File: src/rtl/jb_aes_pkg.sv
// Shared types and defaults for the JB AES stream adapter.
package jb_aes_pkg;
  localparam int BLOCK_WIDTH_DEF = 128;
  localparam int BYTE_WIDTH_DEF  = 8;
  localparam int BYTES_PER_BLOCK = BLOCK_WIDTH_DEF / BYTE_WIDTH_DEF;

  typedef enum logic [1:0] {S_FILL, S_START, S_WAIT, S_DRAIN} jb_stream_state_t;

  // Counter width able to hold 0..n-1, never narrower than one bit.
  function automatic int cnt_w(input int n);
    return (n > 1) ? $clog2(n) : 1;
  endfunction
endpackage

File: src/rtl/jb_aes_byte_shifter.sv
// Parallel-load, byte-shift register with a symbol counter; used to pack and unpack blocks.
module jb_aes_byte_shifter
  import jb_aes_pkg::*;
#(
  parameter int W     = BLOCK_WIDTH_DEF,
  parameter int B     = BYTE_WIDTH_DEF,
  parameter int OUT_W = W
) (
  input  logic             clk,
  input  logic             nRst,
  input  logic             load_i,
  input  logic [W-1:0]     load_data_i,
  input  logic             shift_i,
  input  logic [B-1:0]     byte_i,
  input  logic             clr_i,
  output logic [OUT_W-1:0] data_o,
  output logic             last_o
);
  localparam int N  = W / B;
  localparam int CW = cnt_w(N);

  logic [W-1:0]  data_q, data_d;
  logic [CW-1:0] cnt_q, cnt_d;

  always_comb begin
    data_d = data_q;
    cnt_d  = cnt_q;
    if (load_i)       data_d = load_data_i;
    else if (shift_i) data_d = {data_q[W-B-1:0], byte_i};
    if (load_i || clr_i) cnt_d = '0;
    else if (shift_i)    cnt_d = cnt_q + 1'b1;
  end

  always_ff @(posedge clk or negedge nRst) begin
    if (!nRst) begin
      data_q <= '0;
      cnt_q  <= '0;
    end else begin
      data_q <= data_d;
      cnt_q  <= cnt_d;
    end
  end

  assign data_o = data_q[W-1 -: OUT_W];
  assign last_o = (cnt_q == CW'(N-1));
endmodule

File: src/rtl/jb_aes_stream_ctrl.sv
// Byte-stream front end for one JB AES core: pack block, pulse nStart, await nDone fall, drain result.
module jb_aes_stream_ctrl
  import jb_aes_pkg::*;
#(
  parameter int BLOCK_WIDTH    = BLOCK_WIDTH_DEF,
  parameter int BYTE_WIDTH     = BYTE_WIDTH_DEF,
  parameter int TIMEOUT_CYCLES = 4096
) (
  input  logic                   clk,
  input  logic                   nRst,
  input  logic [BLOCK_WIDTH-1:0] key,
  input  logic                   in_valid,
  output logic                   in_ready,
  input  logic [BYTE_WIDTH-1:0]  in_data,
  output logic                   out_valid,
  input  logic                   out_ready,
  output logic [BYTE_WIDTH-1:0]  out_data,
  output logic                   core_nStart,
  input  logic                   core_nDone,
  output logic [BLOCK_WIDTH-1:0] core_key,
  output logic [BLOCK_WIDTH-1:0] core_blockin,
  input  logic [BLOCK_WIDTH-1:0] core_blockout,
  output logic                   busy,
  output logic                   err
);
  localparam int TW = cnt_w(TIMEOUT_CYCLES);
  localparam logic [TW-1:0] TLAST = TW'((TIMEOUT_CYCLES > 0) ? TIMEOUT_CYCLES - 1 : 0);

  jb_stream_state_t       state_q;
  logic                   in_ready_q, out_valid_q, nstart_q, busy_q, err_q, ndone_q;
  logic [TW-1:0]          timer_q;
  logic [BLOCK_WIDTH-1:0] key_q;

  logic in_hs, out_hs, pk_last, up_last, done_evt, tmo, up_load;

  assign in_hs    = in_valid & in_ready_q;
  assign out_hs   = out_valid_q & out_ready;
  // Only a high->low transition counts, so a level left low by a previous block is ignored.
  assign done_evt = ndone_q & ~core_nDone;
  assign tmo      = (TIMEOUT_CYCLES != 0) && (timer_q == TLAST);
  assign up_load  = (state_q == S_WAIT) && done_evt;

  jb_aes_byte_shifter #(.W(BLOCK_WIDTH), .B(BYTE_WIDTH), .OUT_W(BLOCK_WIDTH)) u_pack (
    .clk         (clk),
    .nRst        (nRst),
    .load_i      (1'b0),
    .load_data_i ('0),
    .shift_i     (in_hs),
    .byte_i      (in_data),
    .clr_i       (in_hs & pk_last),
    .data_o      (core_blockin),
    .last_o      (pk_last)
  );

  jb_aes_byte_shifter #(.W(BLOCK_WIDTH), .B(BYTE_WIDTH), .OUT_W(BYTE_WIDTH)) u_unpack (
    .clk         (clk),
    .nRst        (nRst),
    .load_i      (up_load),
    .load_data_i (core_blockout),
    .shift_i     (out_hs),
    .byte_i      ('0),
    .clr_i       (out_hs & up_last),
    .data_o      (out_data),
    .last_o      (up_last)
  );

  always_ff @(posedge clk or negedge nRst) begin
    if (!nRst) begin
      state_q     <= S_FILL;
      in_ready_q  <= 1'b1;
      out_valid_q <= 1'b0;
      nstart_q    <= 1'b1;
      busy_q      <= 1'b0;
      err_q       <= 1'b0;
      ndone_q     <= 1'b1;
      timer_q     <= '0;
      key_q       <= '0;
    end else begin
      ndone_q <= core_nDone;
      case (state_q)
        S_FILL: if (in_hs && pk_last) begin
          state_q    <= S_START;
          in_ready_q <= 1'b0;
          nstart_q   <= 1'b0;
          busy_q     <= 1'b1;
          key_q      <= key;
        end
        S_START: begin
          state_q  <= S_WAIT;
          nstart_q <= 1'b1;
          timer_q  <= '0;
        end
        S_WAIT: begin
          if (done_evt) begin
            state_q     <= S_DRAIN;
            out_valid_q <= 1'b1;
          end else if (tmo) begin
            state_q    <= S_FILL;
            err_q      <= 1'b1;
            in_ready_q <= 1'b1;
            busy_q     <= 1'b0;
          end else begin
            timer_q <= timer_q + 1'b1;
          end
        end
        S_DRAIN: if (out_hs && up_last) begin
          state_q     <= S_FILL;
          out_valid_q <= 1'b0;
          in_ready_q  <= 1'b1;
          busy_q      <= 1'b0;
        end
        default: state_q <= S_FILL;
      endcase
    end
  end

  assign in_ready    = in_ready_q;
  assign out_valid   = out_valid_q;
  assign core_nStart = nstart_q;
  assign core_key    = key_q;
  assign busy        = busy_q;
  assign err         = err_q;
endmodule

File: config.mk
export PLATFORM = asap7
export DESIGN_NAME = jb_aes_stream_ctrl
export DESIGN_NICKNAME = d
export VERILOG_FILES = /design/src/rtl/jb_aes_pkg.sv /design/src/rtl/jb_aes_byte_shifter.sv /design/src/rtl/jb_aes_stream_ctrl.sv
export SDC_FILE = /design/constraint.sdc
export NUM_CORES = 1
export LEC_CHECK = 0
export BUFFER_PORTS_ARGS = -buffer_cell BUFx3_ASAP7_75t_R
export CORE_MARGIN = 1
export CORE_UTILIZATION = 50
export CORNER = BC
export CTS_CLUSTER_DIAMETER = 50
export DETAILED_ROUTE_END_ITERATION = 12
export PLACE_DENSITY = 0.76
export SYNTH_ARGS = -nofsm -noshare
export SYNTH_HDL_FRONTEND = slang
export SYNTH_HIERARCHICAL = 1
export SYNTH_MINIMUM_KEEP_SIZE = 0
export SYNTH_SLANG_ARGS = --single-unit
File: constraint.sdc
# times in ps, capacitances in fF
create_clock -name clk -period 387 [get_ports clk]
set_clock_uncertainty 20 [all_clocks]
set_input_delay 19.35 -clock clk [delete_from_list [all_inputs] [get_ports clk]]
set_output_delay 19.35 -clock clk [all_outputs]
set_load 2 [all_outputs]
==> results.md, run 1 <==
Status:
- The flow ran to the end, but the final reports show violations.
- The checks that failed: slew limit.

Placement:
- Once placement finished, the instance area stood at 367 µm².
- The total of buffers placed on input and output ports is 537.
- The global placer's final weighted congestion is 0.581.
- The sum of net half-perimeters after detailed placement is 5.32 mm.

Routing:
- The number of DRC violations after detailed routing is 0.
- The pre-antenna-repair detailed-routing pass consisted of 7 iterations.
- The routed via count divided by cell count is between 7 and 8.
- Summed over all layers, the routed wires come to 12.6 mm.
- The mean routed wirelength per cell is 2.66 µm.
- The number of DRC markers after the initial detailed-route iteration is 935.
- The detailed-route via count is 33663.
- In this run the remaining antenna-violating nets after routing total 0.

Yosys:
- The synthesized netlist cell count is 2127.
- In the synthesized netlist, the cells that appear most often are DFFASRHQNx1, INVx1, NAND2x1, OA211x2, AO21x1.
- Ranked by total cell area, the synthesized netlist is headed by DFFASRHQNx1, OA211x2, NAND2x1.
- The main flop type after synthesis is DFFASRHQNx1.
- The average instance area after synthesis is 0.142 µm².
- The mapped cell area is approximately 300 µm².
- The post-synthesis cell type with the largest combined area is DFFASRHQNx1.
- The number of storage elements in the synthesis netlist is 412.
- For this run, the number of Yosys warnings is 34.
- The count of different cell masters after synthesis is 35.
- After synthesis, the largest area contributor takes up 51.6% of total cell area.
- For this run, asynchronously set or reset flops after synthesis account for 100%.
- The register area share after synthesis is 51.6%.
- The most repeated cell in the gate-level netlist after synthesis is DFFASRHQNx1.

Critical path:
- The capturing element of the worst setup path is core_key[27].
- The cell with the largest stage delay on the worst path is DFFASRHQNx1.
- The endpoint arrival time on the critical path is ~370 ps.
- Tracing the worst setup path back leads to its startpoint at u_pack/cnt_q[0].
- The worst register-to-register path ends at core_key[27].
- The worst setup path category is register to register.
- For this run, the slowest stage of the critical path takes 55 ps.
- Together, buffers and inverters on the worst path number 3.
- The count of cell instances traversed by the critical path is 9.
- The signal on the critical path passes through OR3x1, NOR2x1, AND3x1, AND3x4, BUFx3, AND2x2, BUFx2, AO21x1, BUFx2.
- The critical register-to-register path startpoint is u_pack/cnt_q[0].
- The startpoint class of the critical path is a register.
- The worst register-to-register path has a depth of 9.
- STA puts the critical path data required time at between 400 and 500 ps.
- The cell family contributing the most delay on the critical path is simple AND/OR/NAND/NOR gates.
- STA classifies the critical path endpoint as a register.
- Of all nets on the critical path, the largest fanout is 52.
- The library cell appearing most often on the critical path is BUFx2.
- The worst setup slack for register-to-register paths is approximately 54 ps.

Clock network:
- TritonCTS built the clock tree.
- The clock drives 412 sinks.
- The number of buffers added by the clock tree synthesis step is 23.
- Buffers added to address setup during post-CTS repair amount to 0.
- The register clock-pin slew on the reported worst setup and hold paths is 16 ps.
- Clock tree synthesis selected as its root buffer the cell BUFx8.
- The number of buffers between clock root and the deepest sink is 3.
- At the later pin of the worst-skew pair, clock insertion delay measures 75 ps.
- The count of hold buffers inserted by post-cts repair is 663.
- In this run the number of H-tree levels came out at 1.

Global routing:
- The maximum number of pins on one net before global-route repair is 132.
- Summed over all layers, the global routing overflow is 0.
- The number of global-route vias before repair is 24946.
- The aggregate global-route resource usage is 14.4%.
- The first-pass GRT wire length is roughly 13 mm.

STA:
- Summed over all failing endpoints, the final setup total negative slack is 0 ps.
- The number of max-slew violations in the final report is 45.
- The final count of hold timing violations came to 0.
- The portion of the clock cycle consumed by the worst path in the final layout is a little under nine tenths.
- The slew at the pin closest to its max-slew limit is 341 ps.
- Headroom to the max-slew limit came out at -6.58%.
- The clock period could shrink to 333 ps.
- The total setup violations reported at the end of the flow is 0.
- The final worst hold slack is 2.00 ps.
- For this run, the top clock speed supported by timing is 3000 MHz.
- Setup repair after global routing left no endpoint under its margin.

Floorplan:
- The die covers a little over 700 µm².
- The die is 26.6 µm wide.
- The total number of placement rows is 90.
- The total I/O pin count is approximately 540.
- After floorplanning, the core was sized to cover 596 µm².
- The die height is 26.6 µm.
- The initial utilization of the core area, before any placement, comes to 50.8%.

Cells and area:
- The count of inserted antenna diode cells is 0.
- The share of cells above drive strength 1 is between 50% and 60%.
- The synthesis-to-layout area growth is 59.1%.
- After the last flow step, the layout net total stands at between 4000 and 5000.
- The design area is 481 µm².
- The end-of-flow core utilization is 80.8%.

Flow run:
- The total of max-cap violations is 0.

Power and ir drop:
- The worst vdd rail ir drop is approximately 6000 µV.
- The leakage power figure is 261 nW.
- Power spread over the standard cell area amounts to 11600 nW/µm².

Min path:
- In this run the worst hold path is classified as input pin to register.
-- final cells by class --
| class | instances | area (µm²) |
|---|---|---|
| Clock buffer | 33 | 8.82 |
| Clock inverter | 7 | 1.21 |
| Fill cell | 1834 | 115 |
| Inverter | 399 | 17.5 |
| Multi-Input combinational cell | 1155 | 113 |
| Sequential cell | 412 | 156 |
| Tap cell | 180 | 5.25 |
| Tie cell | 552 | 24.1 |
| Timing Repair Buffer | 2004 | 155 |
-- metrics by stage --
stage               cells  power (mW)  worst slack [ps]
floorplan            2675        3.29               144
global placement     3268        3.57              99.7
detailed placement   3268        3.59              95.1
CTS                  3971        5.17              69.6
global route         4742        5.64              47.8
finish               4742        5.56              53.8
-- how the worst min path moves through the flow --
| stage | startpoint | endpoint | slack [ps] | cells after the start |
|---|---|---|---|---|
| global placement | core_nDone | ndone_q | 1 | 1 |
| floorplan | nRst | core_nStart | -26 | 0 |
| finish | in_data[6] | u_pack/data_o[6] | 2 | 7 |
| global route | in_data[6] | u_pack/data_o[6] | -0.4 | 7 |
| CTS | key[16] | core_key[16] | -55 | 3 |
| detailed placement | core_nDone | ndone_q | 2 | 1 |
-- cells by family after synthesis --
kind of cell / count (synthesis) / share of synthesized area (%)
DFF: 412 / 51.6
other: 4 / 0.0578
and+or+nand+nor: 482 / 14.1
AOI/OAI and AO/OA: 673 / 23.1
buffers and inverters: 556 / 11.2
-- tightest hold or removal path, cell delays in order --
cell,delay (ps)
BUFx2,11
BUFx3,11
BUFx2,12
AND2x2,13
BUFx2,12
OR3x1,19
OA21x2,13
-- per-layer routing --
metal	GRT usage, %	wire [µm]	part of all wire [%]	vias to the layer above
M1	-	-	-	11108
M2	31.0	3000	24	16891
M3	30.3	6370	51	4855
M4	5.81	2290	18	790
M5	3.42	925	7.3	15
M6	0	7	0.055	4
M7	0	12	0.095	-
-- report_power, final --
group | internal [mW] | switching, mW | total [mW]
clock | 0.657 | 0.623 | 1.28
sequential | 1.72 | 0.289 | 2.01
combinational | 1.30 | 0.974 | 2.27
total | 3.68 | 1.89 | 5.56
-- layout by cell type (no fill, tap or decap), types with 140 or more instances in the layout --
master / count
TIELOx1: 140
BUFx3: 555
BUFx2: 1434
AO21x1: 202
AO21x2: 183
INVx1: 394
NAND2x1: 250
OA211x2: 245
AND2x2: 146
DFFASRHQNx1: 412
TIEHIx1: 412
-- state kept, by name, summed over array words and instances (netlist names) --
signal,flops
u_pack/data_o,128
in_ready,1
core_nStart,1
u_unpack/cnt_q,4
core_key,128
busy,1
u_unpack/data_q,128
out_valid,1
state_q,2
ndone_q,1
u_pack/cnt_q,4
timer_q,12
err,1
Power figures use the tool's default switching activity.
==> run 2, diff against run 1 <==
MAX_ROUTING_LAYER = M5   (was default)
==> run 2 against run 1 <==
The flow now finishes without violations. Highest routed layer is now M5. Die area stayed put. Sequential share of layout area is 0.067 points lower. Utilization is 0.17 points higher. Worst setup slack worse by 20 ps. Power is 0.31% lower. Flip-flop and latch count stayed put. Cell count is 0.44% higher.
==> results.md, run 2 (synthesis results as in run 1) <==
Critical path:
- The worst setup slack for register-to-register paths is 34 ps.
- For the worst setup path, the data required time is 435 ps.
- The worst setup path is of the register to register kind.
- The kind of capture point of the worst setup path is a register.
- The startpoint identified for the worst register-to-register timing path is state_q[1].
- The endpoint arrival time on the critical path is 401 ps.
- Counting cells, the worst reg-to-reg path comes to 7.
- Of all nets on the critical path, the largest fanout is 128.
- The startpoint class of the critical path is a register.
- In this run the critical register-to-register path is captured at u_unpack/data_q[75].

Global routing:
- The first-pass GRT wire length is 13.5 mm.
- In the global route stage, overall resource usage came out at 19.2%.
- Global routing finished with a remaining overflow of 0.
- Entering global routing, the biggest net connects between 100 and 150 pins.
- The number of global-route vias before repair is between 20000 and 25000.

Flow run:
- Max-cap violations in this run came to 0.

Clock network:
- The count of H-tree levels built during CTS is 1.
- The tree is rooted in a BUFx8.
- The CTS tree is built.
- Counting every sink on the clock net gives around 410.
- The later pin in the worst-skew pair is clocked with a latency of 76 ps.
- In this run, post-CTS hold repair placed ~660 buffers.
- The number of buffers between clock root and the deepest sink is 3.
- The number of buffers inserted to repair setup after CTS is 0.
- The register clock-pin slew on the reported worst setup and hold paths is 15 ps.
- Counting the buffers created by CTS gives 23.

Cells and area:
- Of the cells placed in the final design, the portion with a size suffix greater than 1 is 58.6%.
- The area growth from synthesis to layout is 59.4%.
- The library cell used most frequently in the layout, excluding fill and tap cells, is BUFx2.
- 0 antenna diodes ended up in the layout.
- In the layout the commonest cells are BUFx2, BUFx3, DFFASRHQNx1, TIEHIx1, INVx1.
- The layout filler cell count is 1834.
- The end-of-flow core utilization is 80.9%.
- The number of nets in the final layout is 4835.

Routing:
- The number of DRC markers after the initial detailed-route iteration is 1149.
- The number of DRC violations after detailed routing is 0.
- The first-pass iteration count of the detailed router is 5.
- The mean routed wirelength per cell is 2.64 µm.
- The routed via count divided by cell count is 7.03.
- The total wire length is around 13 mm.
- For this block, the via count after detailed routing is 33468.
- The remaining number of nets flagged by the antenna check after routing is 0.

STA:
- The tightest slew margin relative to the limit is 20.7%.
- The number of max-slew violations in the final report is 0.
- At the pin with the least slew margin, the transition time is 254 ps.
- The portion of the clock cycle consumed by the worst path in the final layout is 91.2%.
- After layout, the minimum clock period comes to 353 ps.
- The final count of hold timing violations is 0.
- Setup repair after global routing left no endpoint under its margin.
- The final setup slack of the worst path is between 30 and 40 ps.
- The total setup violations reported at the end of the flow is 0.
- The maximum clock rate is 2830 MHz.
- The setup TNS is 0 ps.

Floorplan:
- 538 I/O pins were placed.
- The total area inside the core boundary comes to around 600 µm².
- The floorplan step defined a die boundary enclosing 707 µm².
- The total number of placement rows is 90.
- The die span in x is 26.6 µm.
- The die height is ~27 µm.
- Once the floorplan was initialized, standard cells occupied 50.8% of the core.

Power and ir drop:
- The power consumption is 5.54 mW.
- The ratio of total power to cell area is 11500 nW/µm².
- Summed over all cells, the static leakage comes to 262 nW.
- Across the VDD grid, the largest voltage drop is about 6200 µV.

Placement:
- Once detailed placement completed, the half-perimeter wirelength came to 5.30 mm.
- Routability-driven placement finished with a final weighted congestion of 0.646.
- The setup slack after placement is between 100 and 150 ps.
- Input and output buffers added on the ports amount to 537.

Min path:
- The worst-case hold path end point is u_unpack/cnt_q[0].
- The startpoint identified for the worst hold timing path is out_ready.
- The instance count along the most critical hold path is 5.
- The tightest min-delay check is of the input pin to register type.

Status:
- The run finished with clean final reports.
[run 2: worst max path at each step]
stage,slack [ps],to,start
6_report,34,u_unpack/data_q[75],state_q[1]
5_1_grt,56,u_unpack/data_q[75],state_q[1]
4_1_cts,89,core_key[98],u_pack/cnt_q[0]
3_5_place_dp,108,core_key[106],u_pack/cnt_q[0]
3_3_place_gp,111,core_key[105],u_pack/cnt_q[0]
2_1_floorplan,144,core_key[0],u_pack/cnt_q[0]
[run 2: metrics by stage]
stage	cell area, µm²	hold WS, ps	std cells
final	482	3.51	4763
after global routing	482	0.931	4763
after CTS	425	-56.0	3972
after detailed placement	366	1.50	3267
after global placement	366	1.40	3267
after floorplan	326	-26.4	2675
[run 2: worst max-delay path, cell delays in order, from the launching register on]
cell and delay [ps]:
DFFASRHQNx1 46, INVx1 28, AND3x2 48, INVx2 9, BUFx6f 20, OA211x2 74, AO21x2 20, BUFx2 17
[run 2: layer usage]
metal | routed length (µm) | track usage (%)
M2 | 3140 | 31.5
M3 | 6430 | 31.3
M4 | 2140 | 6.02
M5 | 877 | 3.38
M6 | 0 | -
M7 | 0 | -
[run 2: power breakdown]
group	internal, mW	switching (mW)	leakage (nW)
sequential	1.72	0.295	46.3
combinational	1.31	0.962	206
clock	0.624	0.633	9.11
[run 2: area by class of cell]
type	count	area, µm²	share of cell area (%)
Clock buffer	30	8.24	1.71
Clock inverter	12	1.41	0.293
Inverter	399	17.5	3.63
Multi-Input combinational cell	1155	113	23.4
Sequential cell	412	156	32.4
Tap cell	180	5.25	1.09
Tie cell	552	24.1	5.01
Timing Repair Buffer	2023	157	32.5
